## src/rtl/hit_life_ctrl.sv

```systemverilog
// Turns the collision flag into lives, a frame-timed invincibility window and a game-over latch.
// Optional macro HIT_BLINK_EN: when defined the plane blinks during invincibility.
module hit_life_ctrl #(
  parameter int LIVES      = 3,
  parameter int INV_FRAMES = 120,
  parameter int BLINK_DIV  = 8
) (
  input  logic       clk,
  input  logic       rst_n,
  input  logic       frame_tick,
  input  logic       start,
  input  logic       check,
  output logic [2:0] lives,
  output logic       hit_pulse,
  output logic       invincible,
  output logic       plane_visible,
  output logic       game_over
);

  localparam logic [1:0] S_IDLE   = 2'd0;
  localparam logic [1:0] S_ALIVE  = 2'd1;
  localparam logic [1:0] S_INVULN = 2'd2;
  localparam logic [1:0] S_OVER   = 2'd3;

  localparam logic [2:0] LIVES_INIT = 3'(LIVES);
  localparam logic [7:0] INV_LAST   = 8'(INV_FRAMES);

  // Reject out-of-range configurations at elaboration time.
  if (LIVES < 1 || LIVES > 7 || INV_FRAMES < 1 || INV_FRAMES > 255 ||
      BLINK_DIV < 1 || BLINK_DIV > 255) begin : g_bad_param
    $error("hit_life_ctrl: parameter out of range");
  end

  // Exposed for checkers and debug probes.
  logic [1:0] state;
  logic [7:0] inv_cnt;

`ifdef HIT_BLINK_EN
  localparam logic [7:0] BLINK_LAST = 8'(BLINK_DIV);
  logic [7:0] blink_cnt;
`endif

  always_ff @(posedge clk or negedge rst_n) begin
    if (!rst_n) begin
      state         <= S_IDLE;
      lives         <= LIVES_INIT;
      hit_pulse     <= 1'b0;
      invincible    <= 1'b0;
      plane_visible <= 1'b1;
      game_over     <= 1'b0;
      inv_cnt       <= 8'd0;
`ifdef HIT_BLINK_EN
      blink_cnt     <= 8'd0;
`endif
    end else begin
      hit_pulse <= 1'b0;
      case (state)
        S_IDLE: begin
          if (start) begin
            state <= S_ALIVE;
            lives <= LIVES_INIT;
          end
        end
        S_ALIVE: begin
          if (check) begin
            hit_pulse <= 1'b1;
            // <= 1 rather than == 1 so lives can never wrap below zero.
            if (lives <= 3'd1) begin
              state         <= S_OVER;
              lives         <= 3'd0;
              game_over     <= 1'b1;
              plane_visible <= 1'b0;
            end else begin
              state      <= S_INVULN;
              lives      <= lives - 3'd1;
              invincible <= 1'b1;
              inv_cnt    <= 8'd0;
`ifdef HIT_BLINK_EN
              plane_visible <= 1'b0;
              blink_cnt     <= 8'd0;
`endif
            end
          end
        end
        S_INVULN: begin
          if (frame_tick) begin
            inv_cnt <= inv_cnt + 8'd1;
`ifdef HIT_BLINK_EN
            if (blink_cnt + 8'd1 == BLINK_LAST) blink_cnt <= 8'd0;
            else                                blink_cnt <= blink_cnt + 8'd1;
`endif
            if (inv_cnt + 8'd1 == INV_LAST) begin
              state         <= S_ALIVE;
              invincible    <= 1'b0;
              plane_visible <= 1'b1;
            end
`ifdef HIT_BLINK_EN
            else if (blink_cnt + 8'd1 == BLINK_LAST) begin
              plane_visible <= ~plane_visible;
            end
`endif
          end
        end
        default: begin
          // Game over holds until a restart; a simultaneous check is dropped.
          if (start) begin
            state         <= S_ALIVE;
            lives         <= LIVES_INIT;
            game_over     <= 1'b0;
            plane_visible <= 1'b1;
          end
        end
      endcase
    end
  end

endmodule

```

## config.mk

```make
export PLATFORM = ihp-sg13g2
export DESIGN_NAME = hit_life_ctrl
export DESIGN_NICKNAME = d
export VERILOG_FILES = /design/src/rtl/hit_life_ctrl.sv
export SDC_FILE = /design/constraint.sdc
export NUM_CORES = 1
export LEC_CHECK = 0
export BUFFER_PORTS_ARGS = -buffer_cell sg13g2_buf_2
export CORE_AREA = 24 24 87 90
export CTS_BUF_LIST = sg13g2_buf_8
export DETAILED_ROUTE_END_ITERATION = 16
export DIE_AREA = 0 0 111 114
export SYNTH_ARGS = -nofsm -noshare
export SYNTH_HDL_FRONTEND = slang
export SYNTH_SLANG_ARGS = --single-unit
```

## constraint.sdc

```tcl
create_clock -name clk -period 2.9 [get_ports clk]
set_input_delay 0 -clock clk [delete_from_list [all_inputs] [get_ports clk]]
set_output_delay 0 -clock clk [all_outputs]
set_load 0.02 [all_outputs]
```

Word-level counts from Yosys, hierarchy flattened
Cells that the tools add are included.
{ "op_classes": {"n_shift": 0, "muxes": 31, "n_bitwise": 3, "addsub": 2, "div_mod_pow": 0, "eq_ne": 8, "reduce_logical": 11, "n_mul": 0, "magnitude_cmp": 1} }
{ "op_table": {"columns": ["op", "n"], "rows": [
  ["$mux 8", 3],
  ["$pmux 8 s2", 1],
  ["$mux 1", 15],
  ["$reduce_and 4->1", 3],
  ["$ne 2x2->1 const B", 5],
  ["$mux 3", 3],
  ["$add 8x1->8 const B", 1],
  ["$eq 8x7->1 const B", 1],
  ["$mux 2", 4],
  ["$pmux 3 s2", 1],
  ["$reduce_and 6->1", 1],
  ["$reduce_and 5->1", 1],
  ["$pmux 1 s2", 2],
  ["$pmux 2 s2", 1],
  ["$reduce_bool 2->1", 2],
  ["$le 3x1->1 const B", 1],
  ["$not 1->1", 3],
  ["$pmux 1 s3", 1],
  ["$reduce_and 3->1", 1],
  ["$reduce_bool 3->1", 1],
  ["$sub 3x1->3 const B", 1],
  ["$eq 2x1->1 const B", 1],
  ["$eq 2x2->1 const B", 1],
  ["$logic_not 2->1", 1],
  ["$reduce_or 2->1", 1]
]} }
{ "totals": {"latchBits": 0, "ram_bits": 0, "mem_bits_ro": 0, "input_bits": 5, "register_bits": 17, "word_cells": 63, "mem_count": 0, "out_inout_bits": 7} }

Depth between registers and ports, before layout
Gate-level depths: netlist of the first run.
{ "depth": {"word_depth": 5, "ltp_mapped": 7, "ltp_nobuf": 4} }

Worst setup path after synthesis of the first run
OpenSTA, ideal clock, no wires.
{ "synth_timing": {"path_type": "reg-to-reg", "startpoint": "register state[0]", "endpoint": "register inv_cnt[4]", "setup_slack_ns": 1.978, "setup_time_ns": 0.119, "n_path_buf": 2, "period_less_slack_ns": 0.922, "required_ns": 2.781, "path_stages_with_launch": 7, "arrival_time_ns": 0.803, "path_cell_list": "dfrbpq_1 -> buf_8 -> nand3b_1 -> o21ai_1 -> buf_2 -> o21ai_1 -> a21o_1"} }
{ "synth_between": {"elab_chain_len": 3, "elab_cells_between_ends": 8, "cone_classes": "5 x eq/ne; 1 x mux; 2 x reduce/logical"} }
{ "synth_lines": {"columns": ["item", "line", "text"], "rows": [
  ["start: declaration", "35", "logic [1:0] state;"],
  ["start signal: assignment", "45", "state <= S_IDLE;"],
  ["start signal: assignment", "60", "state <= S_ALIVE;"],
  ["start signal: assignment", "69", "state <= S_OVER;"],
  ["$eq 2x1->1 / $eq 2x2->1 (equally long branches)", "57", "case (state)"],
  ["$ne 2x2->1 (no source line) / $reduce_bool 2->1 (equally long branches)", null, null],
  ["$reduce_and 4->1 (no source line)", null, null],
  ["end signal: assignment", "87", "inv_cnt <= inv_cnt + 8'd1;"],
  ["end: declaration", "36", "logic [7:0] inv_cnt;"]
]} }
Several ways; a longest one is shown, not always the timed one.
A chain may end at the register's enable or synchronous reset.

Final worst setup path of the first run
{ "layout_timing": {"startpoint": "register state[1]", "endpoint": "register inv_cnt[3]"} }
The elaborated chain is that of the path after synthesis.

==> impl_metrics.py, run 1 <==
metrics = {
    "run_status": {
        "run_status": "finished clean",
    },
    "logic_synthesis": {
        "syn_nets": 107,
        "post_synth_and_or_nand_nor_area_fraction": 0.256,
        "yosys_warnings": 1,
        "ys_seq_area_frac": 0.510,
        "postSynthAreaPerCell_sq_um": 16.0,
        "synth_cell_types": 24,
        "netlist_instances": 102,
        "synth_compound_area_frac": 0.172,
        "syn_area_sq_mm": 0.00163,
        "synth.mux.area_fraction": 0,
        "synth.ff_latch_count": 17,
        "synth_comb_area_leader": "simple AND/OR/NAND/NOR gates",
        "yosys.area_share.xor_xnor": 0.00889,
        "synth-main-ff-cell": "dfrbpq_1",
    },
    "clock_network": {
        "worst_setup_hold_path_clk_slew_ps": 20,
        "worstSkewPairLatency_ps": 140,
        "tritoncts_buffer_count": 5,
        "post_cts_hold_buffer_count": 0,
        "clkSinkCount": 17,
        "ctsRootBufferMaster": "buf_8",
        "cts_resized": 0,
        "cts_tree": "done",
        "cts-root-to-sink-buffers": 2,
        "postCtsSetupBuffers": 0,
        "cts_htree_levels": 2,
    },
    "critical_path": {
        "cp-end-kind": "register",
        "cp_max_fo": 8,
        "critical_path_required_ps": 2920,
        "cp-start-kind": "register",
        "worst_ep_arrival_time_ps": 1210,
        "criticalPathCategory": "reg -> reg",
    },
    "placed_design": {
        "place_hpwl_um": 2110,
        "placed_cell_areas_sq_mm": 0.00172,
        "place.gp.congestion": 0.478,
        "buffer_ports.inserted": 11,
    },
    "timing": {
        "fmax_ghz": 0.844,
        "timing.final.crit_share": 0.409,
        "hold_violations": 0,
        "drv_fanout": 0,
        "worstMarginPinSlew_ps": 388,
        "finalMaxSlewViolations": 0,
        "finalSetupTns_ps": 0,
        "final_period_demand_of_the_worst_path_ps": 1180,
        "timing.final.setup_violations": 0,
        "unrepaired_setup_endpoints_after_global_routing": "no",
        "fin_skew_ps": 1.43,
        "slew-limit-headroom": 0.845,
    },
    "routing": {
        "metal2_length_um": 1400,
        "route.top_layer_used": "Metal4",
        "post-route-drc-count": 0,
        "wl_per_cell_um": 22.6,
        "dr_wl_metal3_um": 1260,
        "viasPerCell": 6.32,
        "metal4_wirelength_um": 95,
        "first_pass_iters": 4,
        "totalWireLength_um": 2760,
        "drt_iter0_drc": 51,
        "ant_nets": 0,
        "vias": 771,
    },
    "floorplanning": {
        "die_height_um": 114,
        "design.core.area_sq_mm": 0.00380,
        "die-width_um": 111,
        "die_area_sq_mm": 0.0127,
        "initial_utilization": 0.429,
        "row_count": 16,
        "num_io_pins": 12,
        "well_tap_count": 0,
    },
    "hold_path": {
        "hold_path.class": "in -> async",
    },
    "run": {
        "drv_cap": 0,
    },
    "grt": {
        "grt_first_pass_wirelength_um": 4590,
        "first_global_vias": 752,
        "grt_max_degree": 9,
        "antenna_found_initial": 0,
        "globalRouteOverflowTotal": 0,
        "global_route.usage.total": 0.0341,
    },
    "pwr": {
        "power.ir.vdd_worst_uv": 2190,
        "power_density_mw_per_mm2": 441,
        "leakagePower_uw": 0.130,
    },
    "layout": {
        "layout.filler_cells": 227,
        "drive_gt1_frac": 0.139,
        "nNetsFinal": 126,
        "diodes": 0,
        "final_cell_area_sq_mm": 0.00185,
        "layout-area-overhead-vs-synth_pct": 13.6,
    },
}
layer usage:
layer / vias up / track usage
Metal1: 404 / -
Metal2: 353 / 0.0914
Metal3: 14 / 0.0506
Metal4: 0 / 0
Metal5: - / 0
report_power, final:
part / switching, uW / internal (uW)
logic: 129 / 77.4
registers: 25.3 / 392
clock network: 63.5 / 130
metrics by stage:
stage          hold WS (ps)  worst slack, ps  cells   util  total power, uW
2_1_floorplan          80.9             1980    102      -              578
3_3_place_gp            190             1820    114  0.452              622
3_5_place_dp            190             1730    114  0.452              627
4_1_cts                44.3             1720    122  0.488              822
5_1_grt                47.5             1590    122  0.488              866
6_report               46.8             1720    122  0.488              817
kinds of logic after synthesis:
kind of cell	after synthesis
flops	17
compound gates	27
simple gates	46
buf+inv	11
xor+xnor	1
synthesized netlist by cell type, types with 3 or more instances:
cell      instances  share of area
o21ai_1          11          0.061
or2_1             3          0.017
dfrbpq_1         17           0.51
nor3_1            6          0.033
nor2_1            5          0.022
nand3_1           3          0.017
a21oi_1           6          0.033
and2_1            3          0.017
nand2b_1          4          0.022
inv_1             7          0.023
nand2_1          13          0.058
a21o_1            6          0.047
layout by cell type, fill, tap and decap left out, types with 4 or more instances in the layout:
master,synthesis,routed
dfrbpq_1,17,17
nand2_1,13,13
o21ai_1,11,11
buf_2,2,11
inv_1,7,10
nor3_1,6,6
a21oi_1,6,6
a21o_1,6,6
nor2_1,5,5
buf_8,1,5
buf_1,1,5
nand2b_1,4,4
layout make-up:
type                       instances  area [sq um]  area share
timing repair buffer              16           136      0.0734
sequential                        17           833       0.449
inverter                           7          38.1      0.0205
clock inverter                     3          16.3     0.00881
multi-input combinational         74           713       0.385
clock buffer                       5           118      0.0636
worst paths after layout:
| path | start | endpoint | slack [ps] | cells past startpoint |
|---|---|---|---|---|
| worst max-delay path | state[1] | inv_cnt[3] | 1720 | 4 |
| worst min-delay path | rst_n | inv_cnt[4] | 50 | 1 |
| worst max register to register | state[1] | inv_cnt[3] | 1720 | 4 |
| worst min register to register | game_over | game_over | 290 | 2 |
| max in group asynchronous | rst_n | hit_pulse | 2570 | 2 |
| min in group clk | start | lives[1] | 60 | 2 |
flip-flops by register name, indices dropped and copies added, names as in the netlist:
register,cells
state,2
game_over,1
plane_visible,1
hit_pulse,1
inv_cnt,8
invincible,1
lives,3
worst max-delay path, stage by stage, from the launching register on:
cell and delay [ps]:
dfrbpq_1 200, nand3b_1 210, o21ai_1 380, a21oi_1 150, or2_1 130
Power figures use the tool's default switching activity.
==> inputs of run 2 (changes only) <==
==> constraint.sdc (replaced) <==
create_clock -name clk -period 1.21 [get_ports clk]
set_input_delay 0 -clock clk [delete_from_list [all_inputs] [get_ports clk]]
set_output_delay 0 -clock clk [all_outputs]
set_load 0.02 [all_outputs]
==> run 2 against run 1 <==
Design area up 1.2%. Worst hold slack lost 15 ps. Clock skew grew 0.62 ps. Count of clock-buffer cells in the layout is the same. Maximum frequency rose by 12%. Clock power increased by 140%.
==> impl_metrics.py, run 2 (same netlist as run 1, synthesis figures left out) <==
metrics = {
    "routing": {
        "vias": 787,
        "post-route-drc-count": 0,
        "ant_nets": 0,
        "totalWireLength_um": 2730,
        "first_pass_iters": 4,
        "viasPerCell": 6.30,
        "wl_per_cell_um": 21.8,
        "drt_iter0_drc": 32,
    },
    "floorplanning": {
        "row_count": 16,
        "initial_utilization": 0.429,
        "die_height_um": 114,
        "well_tap_count": 0,
        "design.core.area_sq_mm": 0.00380,
        "num_io_pins": 12,
        "die-width_um": 111,
        "die_area_sq_mm": 0.0127,
    },
    "placed_design": {
        "place.gp.congestion": 0.478,
        "post-place-ws_ps": 169,
        "place_hpwl_um": 2090,
        "buffer_ports.inserted": 11,
    },
    "timing": {
        "worst_slack_ps": 151,
        "final_period_demand_of_the_worst_path_ps": 1060,
        "fmax_ghz": 0.945,
        "slew-limit-headroom": 0.846,
        "finalSetupTns_ps": 0,
        "finalMaxSlewViolations": 0,
        "timing.final.setup_violations": 0,
        "drv_fanout": 0,
        "worstMarginPinSlew_ps": 385,
        "unrepaired_setup_endpoints_after_global_routing": "no",
        "timing.final.crit_share": 0.875,
        "hold_violations": 0,
        "fin_skew_ps": 2.05,
    },
    "pwr": {
        "switching_share": 0.269,
        "p_comb_frac": 0.255,
        "power.share.sequential": 0.508,
        "power_density_mw_per_mm2": 1060,
        "power.clock.fraction": 0.236,
        "power.ir.vdd_worst_uv": 4370,
        "power_report.internal_total_uw": 1450,
        "sw_power_uw": 533,
        "leakagePower_uw": 0.131,
    },
    "layout": {
        "utilization": 0.493,
        "largest_reg_flops": 8,
        "regArea_sq_um": 833,
        "multi_input_comb_area_sq_um": 713,
        "diodes": 0,
        "top_register": "inv_cnt",
        "nNetsFinal": 129,
        "layout.filler_cells": 219,
        "final_common_cell": "dfrbpq_1",
        "commonest_non_fill_non_tap_cells_in_the_layout": "17 x dfrbpq_1, 13 x nand2_1, 11 x o21ai_1, 11 x buf_2, 10 x inv_1",
        "layout-area-overhead-vs-synth_pct": 14.9,
        "drive_gt1_frac": 0.136,
        "reg.largest.list": "inv_cnt: 8 flops, lives: 3 flops, state: 2 flops",
    },
    "clock_network": {
        "post_cts_hold_buffer_count": 0,
        "ctsRootBufferMaster": "buf_8",
        "tritoncts_buffer_count": 5,
        "postCtsSetupBuffers": 0,
        "worstSkewPairLatency_ps": 140,
        "cts-root-to-sink-buffers": 2,
        "cts_tree": "done",
        "worst_setup_hold_path_clk_slew_ps": 30,
        "cts_resized": 0,
        "cts_htree_levels": 2,
        "clkSinkCount": 17,
    },
    "grt": {
        "grt_first_pass_wirelength_um": 4720,
        "grt_max_degree": 9,
        "gr-usage-metal4": 0,
        "metal2_usage": 0.0910,
        "first_global_vias": 793,
        "antenna_found_initial": 0,
        "global_route.usage.total": 0.0351,
        "grt.metal3_usage": 0.0543,
        "globalRouteOverflowTotal": 0,
        "gr-max-usage-layer": "Metal2",
    },
    "run": {
        "drv_cap": 0,
    },
    "critical_path": {
        "cp_top_family": "compound AO/OA/AOI/OAI gates",
        "cp_slowest_stage_delay_ps": 340,
        "critical_path_required_ps": 1240,
        "criticalPathCategory": "reg -> reg",
        "cp_max_fo": 8,
        "worst_ep_arrival_time_ps": 1080,
        "critical-path-slowest-cell": "o21ai_1",
        "cp_cell_sequence": "nand3b_1 -> o21ai_1 -> a21oi_1 -> or2_1",
        "cp-start-kind": "register",
        "cp-end-kind": "register",
        "cp.buffers_inverters": 0,
    },
    "hold_path": {
        "hold_path.class": "in -> async",
    },
    "run_status": {
        "run_status": "finished clean",
    },
}
-- run 2: changes by cell type in the layout (fill, tap and decap cells not counted), sizes merged --
cell  before  now
buf       21   24
-- run 2: power by group through the flow --
stage | logic, uW | registers [uW] | clock network (uW)
3_5_place_dp | 501 | 1010 | 0
3_3_place_gp | 501 | 1000 | 0
2_1_floorplan | 380 | 1000 | 0
6_report | 506 | 1010 | 468
5_1_grt | 579 | 1020 | 511
4_1_cts | 508 | 1010 | 478
-- run 2: final timing paths --
| path | startpoint | end | slack [ps] | cells after the start |
|---|---|---|---|---|
| max | state[1] | inv_cnt[3] | 150 | 4 |
| min | rst_n | inv_cnt[6] | 30 | 1 |
| max reg2reg | state[1] | inv_cnt[3] | 150 | 4 |
| min reg2reg | lives[2] | lives[2] | 290 | 2 |
| max in group asynchronous | rst_n | plane_visible | 880 | 2 |
| min in group clk | start | lives[1] | 70 | 2 |
-- run 2: per-layer routing --
metal,vias up,routed length (um)
Metal1,413,-
Metal2,352,1460
Metal3,22,1210
Metal4,0,56
Metal5,-,0
-- run 2: stage by stage --
stage	instance area [sq um]	power, uW	hold WS (ps)	std cells
2_1_floorplan	1630	1380	80.9	102
3_3_place_gp	1740	1510	171	117
3_5_place_dp	1740	1510	174	117
4_1_cts	1880	1990	27.1	125
5_1_grt	1880	2110	25.1	125
6_report	1880	1980	32.0	125
-- run 2: final cells by class --
cell class	count	area share
clock buffer	5	0.0629
clock inverter	3	0.00870
inverter	7	0.0203
multi-input combinational	74	0.380
sequential	17	0.444
timing repair buffer	19	0.0841
==> inputs of run 3 (changes only) <==
--- a/config.mk
+++ b/config.mk
@@ -5,6 +5,7 @@
 export SDC_FILE = /design/constraint.sdc
 export NUM_CORES = 1
 export LEC_CHECK = 0
+export ABC_AREA = 1
 export BUFFER_PORTS_ARGS = -buffer_cell sg13g2_buf_2
 export CORE_AREA = 24 24 87 90
 export CTS_BUF_LIST = sg13g2_buf_8
@@ -13,3 +14,4 @@
 export SYNTH_ARGS = -nofsm -noshare
 export SYNTH_HDL_FRONTEND = slang
 export SYNTH_SLANG_ARGS = --single-unit
+export TNS_END_PERCENT = 100
==> run 3 against run 2 <==
Clock power about the same. Sequential power is 4% higher. Critical endpoint is now state[1]. Via count fell by 5.0%. Maximum frequency fell by 5.5%.
==> impl_metrics.py, run 3 <==
metrics = {
    "critical_path": {
        "criticalPathCategory": "reg -> reg",
        "cp.buffers_inverters": 1,
        "worst_path_most_repeated_cell": "nand3_1",
        "slack_of_the_worst_reg_to_reg_path_ps": 90,
        "cp_cell_sequence": "nand3_1 -> buf_4 -> nor3_2 -> nand3_1 -> nand2b_2 -> nand3_1 -> nand3_1 -> nand2_1 -> nand2_1",
        "critical_path_required_ps": 1230,
        "rr_startpoint": "inv_cnt[0]",
        "worst_r2r_endpoint": "state[1]",
        "timing.critical_path.from": "inv_cnt[0]",
        "cp_slowest_stage_delay_ps": 200,
        "cp_max_fo": 4,
        "cp_top_family": "simple AND/OR/NAND/NOR gates",
        "critical-path-slowest-cell": "dfrbpq_1",
        "ff2ff_path_depth": 9,
        "cp-end-kind": "register",
        "worst_ep_arrival_time_ps": 1140,
        "cp-start-kind": "register",
    },
    "layout": {
        "reg.largest.list": "inv_cnt: 8 flops, lives: 3 flops, state: 2 flops",
        "nNetsFinal": 143,
        "commonest_non_fill_non_tap_cells_in_the_layout": "23 x inv_1, 20 x nand2_1, 16 x dfrbpq_1, 11 x buf_2",
        "final_cell_area_sq_mm": 0.00192,
        "final_cells": 139,
        "diodes": 0,
        "layout-area-overhead-vs-synth_pct": 19.8,
        "top_register": "inv_cnt",
        "layout.filler_cells": 232,
        "drive_gt1_frac": 0.237,
        "final_common_cell": "inv_1",
        "largest_reg_flops": 8,
    },
    "floorplanning": {
        "initial_utilization": 0.421,
        "die_height_um": 114,
        "die_area_sq_mm": 0.0127,
        "num_io_pins": 12,
        "die-width_um": 111,
        "well_tap_count": 0,
        "design.core.area_sq_mm": 0.00380,
        "row_count": 16,
    },
    "placed_design": {
        "place.gp.congestion": 0.479,
        "placed_cell_areas_sq_mm": 0.00174,
        "numPlacedInstances": 127,
        "post-place-ws_ps": 43.2,
        "buffer_ports.inserted": 11,
        "place_hpwl_um": 2080,
    },
    "grt": {
        "globalRouteOverflowTotal": 0,
        "grt_first_pass_wirelength_um": 4390,
        "first_global_vias": 751,
        "global_route.usage.total": 0.0332,
        "grt_max_degree": 9,
        "antenna_found_initial": 0,
    },
    "clock_network": {
        "worstSkewPairLatency_ps": 140,
        "cts_htree_levels": 2,
        "worst_setup_hold_path_clk_slew_ps": 30,
        "clkSinkCount": 17,
        "tritoncts_buffer_count": 5,
        "cts-root-to-sink-buffers": 2,
        "post_cts_hold_buffer_count": 0,
        "cts_tree": "done",
        "ctsRootBufferMaster": "buf_8",
    },
    "pwr": {
        "power_density_mw_per_mm2": 1120,
        "power.ir.vdd_worst_uv": 8110,
        "leakagePower_uw": 0.125,
    },
    "hold_path": {
        "hold_path.class": "in -> async",
    },
    "timing": {
        "fin_skew_ps": 2.67,
        "timing.final.setup_violations": 0,
        "fmax_ghz": 0.893,
        "slew-limit-headroom": 0.907,
        "finalSetupTns_ps": 0,
        "timing.final.crit_share": 0.926,
        "finalMaxSlewViolations": 0,
        "hold_violations": 0,
        "final_period_demand_of_the_worst_path_ps": 1120,
        "drv_fanout": 0,
        "worstMarginPinSlew_ps": 233,
        "worst_slack_ps": 89.9,
    },
    "logic_synthesis": {
        "ys_seq_area_frac": 0.520,
        "post_synth_main_area_contributors": "dfrbpq_1 52%, nand2_1 10%, inv_1 6.8%",
        "yosys.cell_count.top_type": "nand2_1",
        "synth-main-ff-cell": "dfrbpq_1",
        "postSynthAreaPerCell_sq_um": 14.4,
        "fraction_of_synthesized_cell_area_taken_by_the_top_area_cell_type": 0.520,
        "synth.ff_latch_count": 17,
        "syn_area_sq_mm": 0.00160,
        "synth_top_cell_by_area": "dfrbpq_1",
        "post_synth_most_frequent_cells": "22 x nand2_1, 20 x inv_1, 17 x dfrbpq_1, 9 x nand3_1, 9 x nor2_1",
        "netlist_instances": 111,
        "yosys_warnings": 1,
        "synth_cell_types": 19,
        "syn_nets": 116,
    },
    "routing": {
        "post-route-drc-count": 0,
        "dr_wl_metal3_um": 1150,
        "vias": 748,
        "metal2_length_um": 1530,
        "totalWireLength_um": 2720,
        "wl_per_cell_um": 19.5,
        "viasPerCell": 5.38,
        "first_pass_iters": 4,
        "drt_iter0_drc": 39,
        "metal4_wirelength_um": 40,
        "ant_nets": 0,
    },
    "run_status": {
        "run_status": "finished clean",
    },
    "run": {
        "drv_cap": 0,
    },
}
==> run 3: area by class of cell <==
class | count | area, sq um | share of cell area
multi-input cells | 72 | 653 | 0.341
clock inverters | 3 | 16.3 | 0.00851
repair buffers | 20 | 172 | 0.0899
flip-flops and latches | 17 | 835 | 0.435
inverters | 22 | 123 | 0.0643
clock buffers | 5 | 118 | 0.0615
==> run 3: repair_timing <==
| action | in CTS | in global routing |
|---|---|---|
| gates resized for setup | 0 | 4 |
| setup endpoints to repair | 0 | 10 |
| setup buffers | 0 | 4 |
==> run 3: cells by family after synthesis <==
| kind of cell | synth area share |
|---|---|
| AND/OR/NAND/NOR | 0.286 |
| flip-flops | 0.520 |
| AO/OA/AOI/OAI | 0.117 |
| buffers and inverters | 0.0771 |
==> run 3: metrics by stage <==
stage,utilization,hold WS [ps],total power (uW)
after detailed placement,0.457,171,1640
after floorplan,-,97.0,1450
after CTS,0.492,26.1,2120
final,0.504,30.6,2150
after global routing,0.504,24.8,2290
after global placement,0.457,170,1630
==> run 3: routing by layer <==
metal | track usage | part of all wire
Metal4 | 0 | 0.015
Metal2 | 0.0848 | 0.56
Metal5 | 0 | 0
Metal3 | 0.0523 | 0.42
==> run 3: where the power goes <==
| part | internal, uW | switching (uW) | total, uW |
|---|---|---|---|
| Clock | 311 | 160 | 471 |
| Combinational | 227 | 395 | 623 |
| Sequential | 989 | 62.4 | 1050 |
==> run 3: how the worst max path moves through the flow <==
| stage | cells after the start | to | slack, ps |
|---|---|---|---|
| 2_1_floorplan | 9 | state[1] | 190 |
| 3_3_place_gp | 9 | inv_cnt[3] | 50 |
| 3_5_place_dp | 9 | inv_cnt[3] | 40 |
| 4_1_cts | 10 | inv_cnt[1] | 30 |
| 5_1_grt | 9 | state[1] | -30 |
| 6_report | 9 | state[1] | 90 |
==> run 3: worst reg2reg max path, delay by kind of cell (launching register included) <==
kind          cells  stage delay [ps]
flops             1              200
buf+inv           1              100
simple gates      8              700
